### src/rtl/rocketcpu_ram_arbiter_pkg.sv
// rtl/rocketcpu_ram_arbiter_pkg.sv - shared widths, FSM encoding and helpers for the SPRAM arbiter
package rocketcpu_ram_arbiter_pkg;

  localparam int WB_AW = 32;
  localparam int WB_DW = 32;
  localparam int WB_SW = 4;

  typedef enum logic [1:0] {
    ST_IDLE  = 2'd0,
    ST_BUSY  = 2'd1,
    ST_DRAIN = 2'd2
  } state_t;

  function automatic int wrap_inc(input int idx, input int n);
    return (idx == n - 1) ? 0 : idx + 1;
  endfunction

endpackage

### src/rtl/rocketcpu_rr_picker.sv
// rtl/rocketcpu_rr_picker.sv - combinational round-robin picker: first requester at or after ptr
module rocketcpu_rr_picker #(
  parameter int N  = 3,
  parameter int IW = $clog2(N)
) (
  input  logic [N-1:0]  req,
  input  logic [IW-1:0] ptr,
  output logic [N-1:0]  gnt,
  output logic [IW-1:0] idx,
  output logic          any
);

  always_comb begin
    gnt = '0;
    idx = '0;
    any = 1'b0;
    for (int i = 0; i < N; i++) begin
      if (!any && req[(int'(ptr) + i) % N]) begin
        any                         = 1'b1;
        gnt[(int'(ptr) + i) % N]    = 1'b1;
        idx                         = IW'((int'(ptr) + i) % N);
      end
    end
  end

endmodule

### src/rtl/rocketcpu_ram_arbiter.sv
// rtl/rocketcpu_ram_arbiter.sv - round-robin Wishbone arbiter in front of the single-port SPRAM
module rocketcpu_ram_arbiter
  import rocketcpu_ram_arbiter_pkg::*;
#(
  parameter int N_MASTERS = 3,
  parameter int TIMEOUT   = 15,
  parameter int SLAVE_LAT = 2
) (
  input  logic                       i_wb_clk,
  input  logic                       i_wb_rst_n,
  input  logic [WB_AW*N_MASTERS-1:0] i_m_adr,
  input  logic [WB_DW*N_MASTERS-1:0] i_m_dat,
  input  logic [WB_SW*N_MASTERS-1:0] i_m_sel,
  input  logic [N_MASTERS-1:0]       i_m_we,
  input  logic [N_MASTERS-1:0]       i_m_cyc,
  output logic [WB_DW-1:0]           o_m_rdt,
  output logic [N_MASTERS-1:0]       o_m_ack,
  output logic [N_MASTERS-1:0]       o_m_err,
  output logic [WB_AW-1:0]           o_s_adr,
  output logic [WB_DW-1:0]           o_s_dat,
  output logic [WB_SW-1:0]           o_s_sel,
  output logic                       o_s_we,
  output logic                       o_s_cyc,
  input  logic [WB_DW-1:0]           i_s_rdt,
  input  logic                       i_s_ack
);

  localparam int IW = $clog2(N_MASTERS);
  localparam int TW = $clog2(TIMEOUT) + 1;
  localparam int CW = $clog2(SLAVE_LAT) + 1;

  state_t               state, state_d;
  logic [N_MASTERS-1:0] grant, grant_d;
  logic [IW-1:0]        gidx, gidx_d;
  logic [IW-1:0]        rr_ptr, rr_ptr_d;
  logic [TW-1:0]        timer, timer_d;
  logic [CW-1:0]        drain_cnt, drain_d;

  logic [N_MASTERS-1:0] pick_gnt;
  logic [IW-1:0]        pick_idx;
  logic                 pick_any;

  rocketcpu_rr_picker #(
    .N  (N_MASTERS),
    .IW (IW)
  ) u_picker (
    .req (i_m_cyc),
    .ptr (rr_ptr),
    .gnt (pick_gnt),
    .idx (pick_idx),
    .any (pick_any)
  );

  always_ff @(posedge i_wb_clk or negedge i_wb_rst_n) begin
    if (!i_wb_rst_n) begin
      state     <= ST_IDLE;
      grant     <= '0;
      gidx      <= '0;
      rr_ptr    <= '0;
      timer     <= '0;
      drain_cnt <= '0;
    end else begin
      state     <= state_d;
      grant     <= grant_d;
      gidx      <= gidx_d;
      rr_ptr    <= rr_ptr_d;
      timer     <= timer_d;
      drain_cnt <= drain_d;
    end
  end

  always_comb begin
    state_d  = state;
    grant_d  = grant;
    gidx_d   = gidx;
    rr_ptr_d = rr_ptr;
    timer_d  = timer;
    drain_d  = drain_cnt;
    o_s_cyc  = 1'b0;
    o_s_adr  = '0;
    o_s_dat  = '0;
    o_s_sel  = '0;
    o_s_we   = 1'b0;
    o_m_rdt  = '0;
    o_m_ack  = '0;
    o_m_err  = '0;

    case (state)
      ST_IDLE: begin
        timer_d = '0;
        if (pick_any) begin
          grant_d  = pick_gnt;
          gidx_d   = pick_idx;
          rr_ptr_d = IW'(wrap_inc(int'(pick_idx), N_MASTERS));
          state_d  = ST_BUSY;
        end
      end

      ST_BUSY: begin
        // A master that drops cyc takes the slave cycle down with it in the same cycle.
        o_s_cyc = i_m_cyc[gidx];
        o_s_adr = i_m_adr[int'(gidx)*WB_AW +: WB_AW];
        o_s_dat = i_m_dat[int'(gidx)*WB_DW +: WB_DW];
        o_s_sel = i_m_sel[int'(gidx)*WB_SW +: WB_SW];
        o_s_we  = i_m_we[gidx];
        o_m_rdt = i_s_rdt;
        timer_d = timer + TW'(1);
        if (i_s_ack) begin
          o_m_ack = grant;
          timer_d = '0;
          state_d = ST_IDLE;
        end else if (!i_m_cyc[gidx]) begin
          timer_d = '0;
          drain_d = '0;
          state_d = ST_DRAIN;
        end else if (timer == TW'(TIMEOUT - 1)) begin
          o_m_err = grant;
          timer_d = '0;
          drain_d = '0;
          state_d = ST_DRAIN;
        end
      end

      ST_DRAIN: begin
        // Late acks from the abandoned cycle land here and are dropped.
        drain_d = drain_cnt + CW'(1);
        if (drain_cnt == CW'(SLAVE_LAT - 1)) begin
          drain_d = '0;
          state_d = ST_IDLE;
        end
      end

      default: state_d = ST_IDLE;
    endcase
  end

endmodule

### config.mk
export PLATFORM = asap7
export DESIGN_NAME = rocketcpu_ram_arbiter
export DESIGN_NICKNAME = d
export VERILOG_FILES = /design/src/rtl/rocketcpu_ram_arbiter_pkg.sv /design/src/rtl/rocketcpu_rr_picker.sv /design/src/rtl/rocketcpu_ram_arbiter.sv
export SDC_FILE = /design/constraint.sdc
export NUM_CORES = 1
export LEC_CHECK = 0
export BUFFER_PORTS_ARGS = -buffer_cell BUFx2_ASAP7_75t_R
export CAP_MARGIN = 20
export CORE_ASPECT_RATIO = 2
export CORE_UTILIZATION = 42
export CORNER = BC
export CTS_CLUSTER_SIZE = 12
export DETAILED_ROUTE_END_ITERATION = 10
export PLACE_DENSITY = 0.95
export SLEW_MARGIN = 20
export SYNTH_ARGS = -nofsm -noshare
export SYNTH_HDL_FRONTEND = slang
export SYNTH_SLANG_ARGS = --single-unit
### constraint.sdc
# times in ps, capacitances in fF
create_clock -name i_wb_clk -period 480 [get_ports i_wb_clk]
set_clock_uncertainty 15 [all_clocks]
set_input_delay 48 -clock i_wb_clk [delete_from_list [all_inputs] [get_ports i_wb_clk]]
set_output_delay 48 -clock i_wb_clk [all_outputs]
set_load 5 [all_outputs]
==> run summary, run 1 <==
In this run the cell area of the synthesized design comes to 45.2 um^2. The worst register-to-register path has a depth of 6. The worst setup path is of the reg -> out kind. After synthesis, flip-flops and latches occupy 10.9% of the total area. Number of warnings printed during yosys synthesis: 1. The run gives 4 as the number of iterations in the first detailed-routing pass. The maximum buffer depth of the clock tree came out at 2.

At the end of routability-driven placement, the weighted congestion stood at 0.589. For this run, the slowest stage of the critical path takes 93 ps. AND2x2_ASAP7_75t_R is the most common cell in the netlist.

The total overflow left after global routing is 0. Traced cell by cell, the critical path runs through INVx2 > BUFx3 > AO21x1 > AO22x1 > AND2x2 > BUFx2. The most used flip-flop cell after synthesis is DFFASRHQNx1_ASAP7_75t_R. STA classifies the critical path endpoint as an output pin. Detailed placement ended at an HPWL of 1470 um. In this run the critical register-to-register path is launched from grant[1].

The average cell area after synthesis is 0.103 um^2, and the number of setup violations in the final report is 0. Synthesis produced a netlist whose cell count is 439. The number of H-tree levels was 1; the area share of the largest cell type after synthesis was 27.7%. For this block, the initial DRC count from the detailed router was 110. The routed layout has 5714 vias. For this configuration, the core starts out at a cell density of 42.6%. The flow ran to the end, and the final reports show no timing, DRC or antenna violations. The number of design rule violations left after detail routing is 0, and the aggregate global-route resource usage is 13.3%.

The critical path runs through a total of 6 cells. The final cell count without fillers came out at 874. The die covers 156 um^2.

The share of flip-flops with an asynchronous set or reset was 100%; the layout overhead on the synthesized area was 59.1%. The number of buffers and inverters on the critical path is 3. STA classifies the critical path startpoint as a flip-flop.

The clock reaches the later pin of the worst-skew pair after 37 ps. The routed design has 1800 um of wire. The run gives 35.4% as the worst max-slew margin expressed relative to the limit. The total negative slack is 0 ps. The cell family contributing the most delay on the critical path is buffers and inverters.

The count of pins on the block boundary is 353, and the fraction of the core area covered by cells at the end of the flow is 67.7%. The number of hold violations in the final report was 0; the clock transition at the register clock pins on the worst setup and hold paths after CTS was 14 ps. The die width is 9.34 um. The run gives 336 ps as the arrival time of the worst setup path.

For the worst setup path, the data required time is 417 ps. For the diode insertion count for antenna repair, the log shows 0. Setup repair after global routing left no endpoint under its margin. The mean routed wirelength per cell works out to 2.06 um. By count the netlist is led by AND2x2_ASAP7_75t_R (143), AO21x1_ASAP7_75t_R (78), AO22x1_ASAP7_75t_R (70), AND3x1_ASAP7_75t_R (40), BUFx2_ASAP7_75t_R (34).

The tools report the net count of the finished layout as 1012. In the final layout, the share of cells above drive strength 1 is 68.1%. Row generation in the floorplan step produced 54 rows. The transition time at the pin with the least slew margin was 207 ps; the number of input and output port buffers inserted was 352. The most area-hungry cell type in the Yosys netlist is AND2x2_ASAP7_75t_R.

The worst path in the final design needs a cycle of 399 ps, including I/O delays and setup. The run gives 0 as the post-cts resize count. The worst-path cell with the longest stage delay is DFFASRHQNx1_ASAP7_75t_R.

The placed instance count came out at 869. By area the synthesized netlist is led by AND2x2_ASAP7_75t_R (28%), AO22x1_ASAP7_75t_R (20%), AO21x1_ASAP7_75t_R (15%). The final period utilization is 83.1%, and the wire length of the first global-routing pass is 2710 um. The tools report the area after detailed placement as 71.3 um^2.

The total power divided by cell area works out to 17000 mW/mm^2. The vertical die dimension was 16.7 um; the upper clock frequency limit was 2510 MHz. Clock tree synthesis found a total of 13 sinks. The run gives 5459 as the via count of the first global-routing pass. The leakage dissipation came out at 43.6 nW. TritonCTS built the clock tree.

For the total clock buffers created by CTS, the log shows 3. Class of the tightest hold or removal check: in -> async. Synthesis instantiated 29 different standard cells from the library. Along the worst path, the maximum fanout reaches 53. In this run the remaining antenna-violating nets after routing total 0.

Across the VDD grid, the largest voltage drop is 4780 uV. Counting the fill cells in the layout gives 573. Summing all non-filler instances in the final layout gives an area of 72.0 um^2. The slack of the worst reg-to-reg path came out at 192 ps. Clock root buffer master: BUFx4_ASAP7_75t_R. Number of pins with negative max-slew slack in the final report: 0. The standard cell core area came out at 106 um^2. The worst register-to-register path ends at timer[1]. Entering global routing, the biggest net connects 74 pins. The design draws 0.00122 W.

The synthesized design contains 13 register bits. Across the run, the number of max-cap violations was 0. The detailed-route vias per instance came out at 6.54.
## routing by layer
layer  up-vias  wire [um]  global-route usage [%]  share of wire (%)
M1        2189          -                       -                  -
M2        2782        525                    27.3                 29
M3         615        764                    25.0                 43
M4         128        382                    8.55                 21
M5           0        124                    4.95                6.9
M6           0          0                       0                  0
M7           -          0                       0                  0
## flip-flops by register name (all words and copies together), names as in the netlist
register,flops
drain_cnt,2
grant,3
rr_ptr,1
state,2
timer,5
## what timing repair did
| action | 4_1_cts | 5_1_grt |
|---|---|---|
| endpoints found under the hold margin | 8 | 0 |
| hold buffers | 1 | 0 |
| setup buffers | 0 | 0 |
## worst max-delay path by stage
| stage | start | endpoint | slack, ps |
|---|---|---|---|
| 2_1_floorplan | grant[1] | o_s_adr[24] | 258 |
| 3_3_place_gp | grant[1] | o_s_sel[2] | 129 |
| 3_5_place_dp | grant[1] | o_s_adr[28] | 126 |
| 4_1_cts | grant[1] | o_s_adr[28] | 84 |
| 5_1_grt | grant[1] | o_s_adr[28] | 63 |
| 6_report | grant[1] | o_s_adr[28] | 81 |
## power breakdown
part	internal (W)	switching, W
combinational	0.000506	0.000602
sequential	0.0000494	0.0000233
clock	0.0000289	0.0000147
## cells by family after synthesis
family          Yosys count  synth area share, %
compound gates          165                 39.9
xor+xnor                  2                0.709
simple gates            198                 39.0
buf+inv                  60                 9.45
flops                    13                 10.9
other cells               1               0.0967
## per-stage QoR
| step | hold WS (ps) | setup slack [ps] |
|---|---|---|
| global placement | 30.2 | 129 |
| global route | 11.0 | 63.4 |
| CTS | 10.6 | 84.2 |
| detailed placement | 30.5 | 126 |
| finish | 9.08 | 81.0 |
| floorplan | 16.1 | 258 |
## layout by cell type, fill, tap and decap left out, drive strengths merged
master	n
OA211	2
OR5	1
DFFASRHQN	13
TIEHI	13
AND5	1
OAI21	5
BUF	361
AO22	71
AO221	1
XOR2	1
AOI21	3
NOR2	4
INV	14
AND2	144
OAI22	1
XNOR2	1
AND3	41
OR2	2
NAND3	1
OR3	4
AO21	78
OA21	4
## cell type report
| class | instances | area (um^2) | share of cell area (%) |
|---|---|---|---|
| inverters | 14 | 0.700 | 0.973 |
| clock buffers | 4 | 0.539 | 0.750 |
| repair buffers | 357 | 26.1 | 36.3 |
| flip-flops and latches | 13 | 4.93 | 6.85 |
| well taps | 108 | 3.15 | 4.38 |
| multi-input cells | 365 | 36.0 | 50.0 |
| tie cells | 13 | 0.569 | 0.790 |
Note: power is estimated with default switching activity, not from simulation.
==> inputs of run 2 (changes only) <==
CORE_UTILIZATION = 39   (was 42)
PLACE_DENSITY = 0.93   (was 0.95)
clock period = 400 ps   (was 480 ps; I/O delays follow)
==> run 2 against run 1 <==
Against the previous run:
- critical path depth is the same
- flip-flop and latch count is the same
- combinational power grew 20%
- power grew 19%
- final cell count grew 0.80%
- worst setup slack lost 27 ps
- sequential power grew 25%
- die area grew 6.4%
- first-iteration DRC count shrank 12%
- wire length grew 1.7%
- global-route usage shrank 0.84 points
- register-to-register slack lost 54 ps
- largest cell class unchanged
- largest power group unchanged
- highest routed layer unchanged
==> run summary, run 2 (synthesized netlist as in run 1, its figures left out) <==
The run finished with clean final reports. For the detailed-routed wire length on M3, the log shows 785 um. The fill cell instance count of the final layout was 617; the half-perimeter wire length of the detailed placement result was 1540 um.

The floorplan die area was 166 um^2; the upper clock frequency limit was 2890 MHz. In this run the tightest slew margin relative to its limit is 37.5%. The worst setup path is captured at an output pin. Register bank with the most flops: timer. The final layout contains 1015 nets. For the number of H-tree levels, the log shows 1. The tools report the final worst setup slack as 54.4 ps.

After clock tree synthesis, the repair step resized 0 gates. The proportion of power drawn by the clock network came out at 2.5%. The critical path is of the reg -> out type. Of the available clock period, the critical path in the final layout requires 86.4%. The largest registers in the layout are timer: 5 flops, grant: 3 flops.

For this block, the initial DRC count from the detailed router was 97. The analysis attributes to net switching a power of 0.000769 W. The total setup buffers inserted after CTS is 0, and the via count of the first global-routing pass is 5419. The shortest clock period the worst path allows after layout works out to 346 ps. The critical path runs through a total of 6 cells. For the worst setup path, the data required time is 345 ps. The congestion estimate from routability-driven global placement came to 0.608. In this design, the stage delay of the slowest critical-path cell is 83 ps. Clock latency on the worst-skew pair, taken at its later pin, is 36 ps.

Die width: 9.61 um. Across the run, the number of max-cap violations was 0. Net switching share of the total power: 52.7%. The number of core rows came out at 56. Entering global routing, the biggest net connects 74 pins. The logs give 4 for the number of iterations in the first detailed-routing pass and 0 for the number of setup violations in the final report.

The number of input and output port buffers inserted is 352. The top cell types in the final layout, fill and taps aside, are BUFx2_ASAP7_75t_R (354), AND2x2_ASAP7_75t_R (143), AO21x1_ASAP7_75t_R (78), AO22x1_ASAP7_75t_R (70), AND3x1_ASAP7_75t_R (40). The number of design rule violations left after detail routing came out at 0.

In this run the count of I/O pins placed on the die edge is 353. The run gives 0.000691 W as the internal power of the cells. The post-placement worst setup slack is 111 ps.

The tools report the fraction of power consumed by sequential logic as 6.2%. The class of the tightest hold or removal check is in -> async. The worst-path cell with the longest stage delay was DFFASRHQNx1_ASAP7_75t_R. The number of hold violations in the final report was 0; the detailed-route vias per instance was 6.39. Dividing the detail-routed wire length by the instance count gives 2.07 um. Counting every sink on the clock net gives 13. The post-route antenna net violation count is 0, and the worst reg-to-reg path cell count is 5. Traced cell by cell, the critical path runs through INVx4 > AND2x4 > AO22x2 > NAND3x1 > NOR2x1 > BUFx2.

The first global-routing pass estimated 2670 um of wire. The number of pins with negative max-slew slack in the final report is 0, and the total clock buffers created by CTS is 3. The total area inside the core boundary comes to 114 um^2.

In this run the power density over the cells is 20200 mW/mm^2. Transition time at the pin with the least slew margin: 200 ps. The tree is rooted in a BUFx4_ASAP7_75t_R.

VDD sags by at most 4780 uV. Combinational logic is responsible for 91.3% of the overall power. For this configuration, the core starts out at a cell density of 39.6%.

Hold timing on the final database bottoms out at a slack of 2.55 ps. For this block, the routed nets add up to 1830 um of wire. The biggest fanout along the worst timing path came out at 70. The library cell used most frequently in the layout, excluding fill and tap cells, is BUFx2_ASAP7_75t_R.

The clock passes through at most 2 buffers. The M4 routed wirelength came out at 397 um. The repair_antennas step left the layout with diodes totalling 0. The final route contains 5627 vias. The total overflow left after global routing is 0. At the worst endpoint, the arrival time is 291 ps.

After clock tree synthesis, the clock-pin slew on the worst setup and hold paths is 13 ps. TritonCTS built the clock tree. The M2 layer wirelength in the final routing is 541 um.

The register with the most flip-flops in the layout has 5 of them. The analysis attributes to cell leakage a power of 43.6 nW. Layout overhead on the synthesized area: 59.7%. Setup repair after global routing left no endpoint under its margin. Number of buffer and inverter stages on the critical path: 2. For the final routed database, the setup TNS stands at 0 ps. Across every metal layer, demand over resource in global routing totals 12.5%. On the critical path the largest part of the delay comes from flip-flops. The overall power consumption is 0.00146 W. The vertical die dimension was 17.2 um. The share of layout cells above drive strength 1 is 68.3%.

The worst setup path is launched from a flip-flop.
-- run 2: timing repair --
action,in CTS,in global routing
hold buffers,1,0
endpoints found under the setup margin,0,0
endpoints found under the hold margin,13,0
-- run 2: cell type report --
type | count | area [um^2] | area share, %
well taps | 112 | 3.27 | 4.52
clock buffers | 4 | 0.379 | 0.525
flip-flops and latches | 13 | 4.93 | 6.82
inverters | 14 | 0.700 | 0.969
multi-input cells | 365 | 36.0 | 49.8
tie cells | 13 | 0.569 | 0.787
repair buffers | 360 | 26.4 | 36.6
-- run 2: per-stage QoR --
step           utilization (%)  cells  cell area, um^2
2_1_floorplan                -    451             45.8
3_3_place_gp              62.8    876             71.8
3_5_place_dp              62.8    876             71.8
4_1_cts                   63.2    881             72.2
5_1_grt                   63.2    881             72.2
6_report                  63.2    881             72.2
-- run 2: power groups by stage --
| stage | registers [W] | logic, W | clock network [W] |
|---|---|---|---|
| global route | 0.0000926 | 0.00138 | 0.0000386 |
| finish | 0.0000906 | 0.00133 | 0.0000371 |
| global placement | 0.0000903 | 0.00131 | 0 |
| detailed placement | 0.0000917 | 0.00133 | 0 |
| CTS | 0.0000910 | 0.00133 | 0.0000368 |
| floorplan | 0.0000730 | 0.00109 | 0 |
-- run 2: worst paths after layout --
check                      slack (ps)            to    startpoint
min reg2reg                        31  drain_cnt[1]  drain_cnt[1]
min                                 3      grant[2]    i_wb_rst_n
max in group asynchronous         356      grant[0]    i_wb_rst_n
min in group i_wb_clk               7      grant[1]    i_m_cyc[1]
max reg2reg                       139      timer[1]      grant[2]
max                                54    o_m_err[2]      grant[2]
-- run 2: metal layers --
metal | up-vias | GRT usage [%] | part of all wire [%]
M4 | 116 | 8.04 | 22
M7 | - | 0 | 0
M5 | 0 | 3.83 | 5.6
M6 | 0 | 0 | 0
M1 | 2195 | - | -
M3 | 551 | 24.1 | 43
M2 | 2765 | 25.5 | 30
==> inputs of run 3 (changes only) <==
BUFFER_PORTS_ARGS = not set   (was -buffer_cell BUFx2_ASAP7_75t_R)
CORE_UTILIZATION = 43   (was 39)
DONT_BUFFER_PORTS = 1   (was not set)
PLACE_DENSITY = not set   (was 0.93)
clock period = 345 ps   (was 400 ps; I/O delays follow)
==> run 3 against run 2 <==
Against the previous run:
- non-clock buffer count shrank 347
- critical path depth down 1
- design area fell by 35%
- final cell count is 40% lower
- worst setup slack got worse by 7.0 ps
- flip-flop and latch count stayed put
- global-route usage is 1.7 points lower
- first-iteration DRC count is 41% lower
- largest power group unchanged
==> run summary, run 3 (synthesized netlist as in run 1, its figures left out) <==
In the final layout, the registers with the most flip-flops are timer: 5 flops, grant: 3 flops. In this run the tool buffered the top-level ports with 0 buffer cells. Leaving out fill and tap cells, the most frequent cells in the layout are AND2x2_ASAP7_75t_R (143), AO21x1_ASAP7_75t_R (78), AO22x1_ASAP7_75t_R (70), AND3x1_ASAP7_75t_R (40). The number of setup buffers added after CTS is 0. The total power divided by cell area came out at 30400 mW/mm^2.

In this run the worst path has a maximum fanout of 76. Setup repair after global routing left no endpoint under its margin. The core region is 103 um^2. For this run, the slowest stage of the critical path takes 48 ps.

The run gives 4104 as the via count of the first global-routing pass. The total number of vias was 4187. The kind of critical path is reg -> out.

For this block, the initial DRC count from the detailed router was 57. The run gives 296 ps as the data required time of the critical path. OpenSTA, run right after detailed placement, puts the worst setup slack at 80.7 ps. The number of pins with negative max-slew slack in the final report was 0; the largest net degree at the start of global routing was 77. The critical path goes through BUFx6f > AND2x2 > AO21x1 > AO22x1 > AND2x2. Kind of start point of the critical path: a flip-flop. The kind of capture point of the worst setup path was an output pin. The logs give 53 for the number of core rows and 1500 um for the final wirelength. The detail route stage leaves a number of antenna-violating nets equal to 0. Global routing finished with a remaining overflow of 0. Once detailed placement completed, the half-perimeter wirelength came to 1250 um. Leaving out fill and tap cells, the most frequent cell in the layout is AND2x2_ASAP7_75t_R.

Across the run, the number of max-cap violations was 0. Once routing completed, OpenROAD measured the worst setup slack at 47.5 ps. The run gives 0.600 as the last weighted congestion value of the routability-driven placer.

The worst hold path belongs to the class in -> reg. For the final cell count without fillers, the log shows 528. Data on the critical path arrives at its endpoint at 248 ps.

Based on the critical path, the design can be clocked at up to 3360 MHz. The completed layout was analyzed and its total power is 0.00142 W. The number of antenna diodes in the final layout is 0.

The final period utilization came out at 86.2%. The detailed-route vias per instance was 7.93; the net count of the finished layout was 668. Effective utilization at floorplan: 44.0%.

The worst-case IR drop observed on VDD is 5270 uV. TritonCTS built the clock tree. Most numerous cell on the critical path: AND2x2_ASAP7_75t_R.

The maximum buffer depth of the clock tree was 2; the number of setup violations in the final report was 0. The total clock buffers created by CTS is 3, and the total negative slack is 0 ps. After detailed routing, the average wire length per cell comes to 2.85 um. The worst-path cell with the longest stage delay was DFFASRHQNx1_ASAP7_75t_R.

The die covers 153 um^2. The first detailed-routing pass ran for 4 iterations. The first global-routing pass estimated 2140 um of wire. The register bank with the most flops is timer. The number of placed instances, taps included, is 517. The die is 16.5 um tall.

The run gives 13 as the clock sink total. Headroom to the max-slew limit came out at 56.3%. For the aggregate global-route resource usage, the log shows 10.8%. The count of pins on the block boundary was 353; the layout overhead on the synthesized area was 3.61%.

The flip-flop count of the largest register after layout works out to 5. From left edge to right edge, the die measures 9.25 um. Transition time at the pin with the least slew margin: 140 ps. The clock root buffer master was BUFx4_ASAP7_75t_R. For the worst-skew pair, the clock arrives at the later sink with an insertion delay of 36 ps. The number of H-tree levels was 1; the number of design rule violations left after detail routing was 0. Counting I/O delays and the setup requirement, the final critical path takes 298 ps. The flow ran to the end, and the final reports show no timing, DRC or antenna violations. The share of layout cells above drive strength 1 is 42.2%, and the number of hold violations in the final report is 0. Clock-pin slew was measured on the worst setup and hold paths at 13 ps. For this design the static power due to leakage is 27.6 nW.
-- run 3: through the flow --
stage	cell area, um^2	util, %	hold WS (ps)
floorplan	45.8	-	2.60
finish	46.9	45.6	2.01
CTS	46.9	45.6	1.76
global placement	46.0	44.7	3.04
detailed placement	46.0	44.7	3.04
global route	46.9	45.6	1.21
-- run 3: critical path: cells and delay by family (launching register included) --
family,cells,cell delay (ps)
flip-flops,1,48
buffers and inverters,1,27
AND/OR/NAND/NOR,2,60
AO/OA/AOI/OAI,2,35
-- run 3: path summary, 6_finish.rpt --
check / from / end / slack (ps) / cells past startpoint
worst max-delay path: grant[1] / o_s_dat[7] / 47 / 5
worst min-delay path: i_m_cyc[2] / grant[1] / 2 / 3
worst max register to register: state[1] / timer[4] / 108 / 6
worst min register to register: drain_cnt[1] / drain_cnt[1] / 31 / 2
max in group asynchronous: i_wb_rst_n / grant[0] / 295 / 3
min in group asynchronous: i_wb_rst_n / rr_ptr[0] / 8 / 3
-- run 3: timing repair --
action | CTS | global route
hold buffers | 7 | 0
endpoints found under the hold margin | 17 | 0
resized for setup | 0 | 0
-- run 3: power breakdown --
group | switching [W] | leakage [nW] | internal [W] | total (W)
logic | 0.000774 | 25.9 | 0.000507 | 0.00128
clock network | 0.0000189 | 0.272 | 0.0000245 | 0.0000434
registers | 0.0000295 | 1.39 | 0.0000687 | 0.0000982
total | 0.000823 | 27.6 | 0.000600 | 0.00142
-- run 3: per-layer routing --
metal | share of wire [%] | GRT usage (%) | vias up | routed length (um)
M1 | - | - | 1501 | -
M2 | 29 | 20.8 | 2018 | 434
M3 | 41 | 20.3 | 482 | 614
M4 | 18 | 6.60 | 186 | 277
M5 | 12 | 5.86 | 0 | 178
M6 | 0 | 0 | 0 | 0
M7 | 0 | 0 | - | 0
-- run 3: cell type report --
cell class,count,area [um^2]
tap,106,3.09
clock buffer,4,0.379
tie,13,0.569
multi-input combinational,365,36.0
sequential,13,4.93
timing repair buffer,13,1.21
fill,528,55.9
inverter,14,0.700
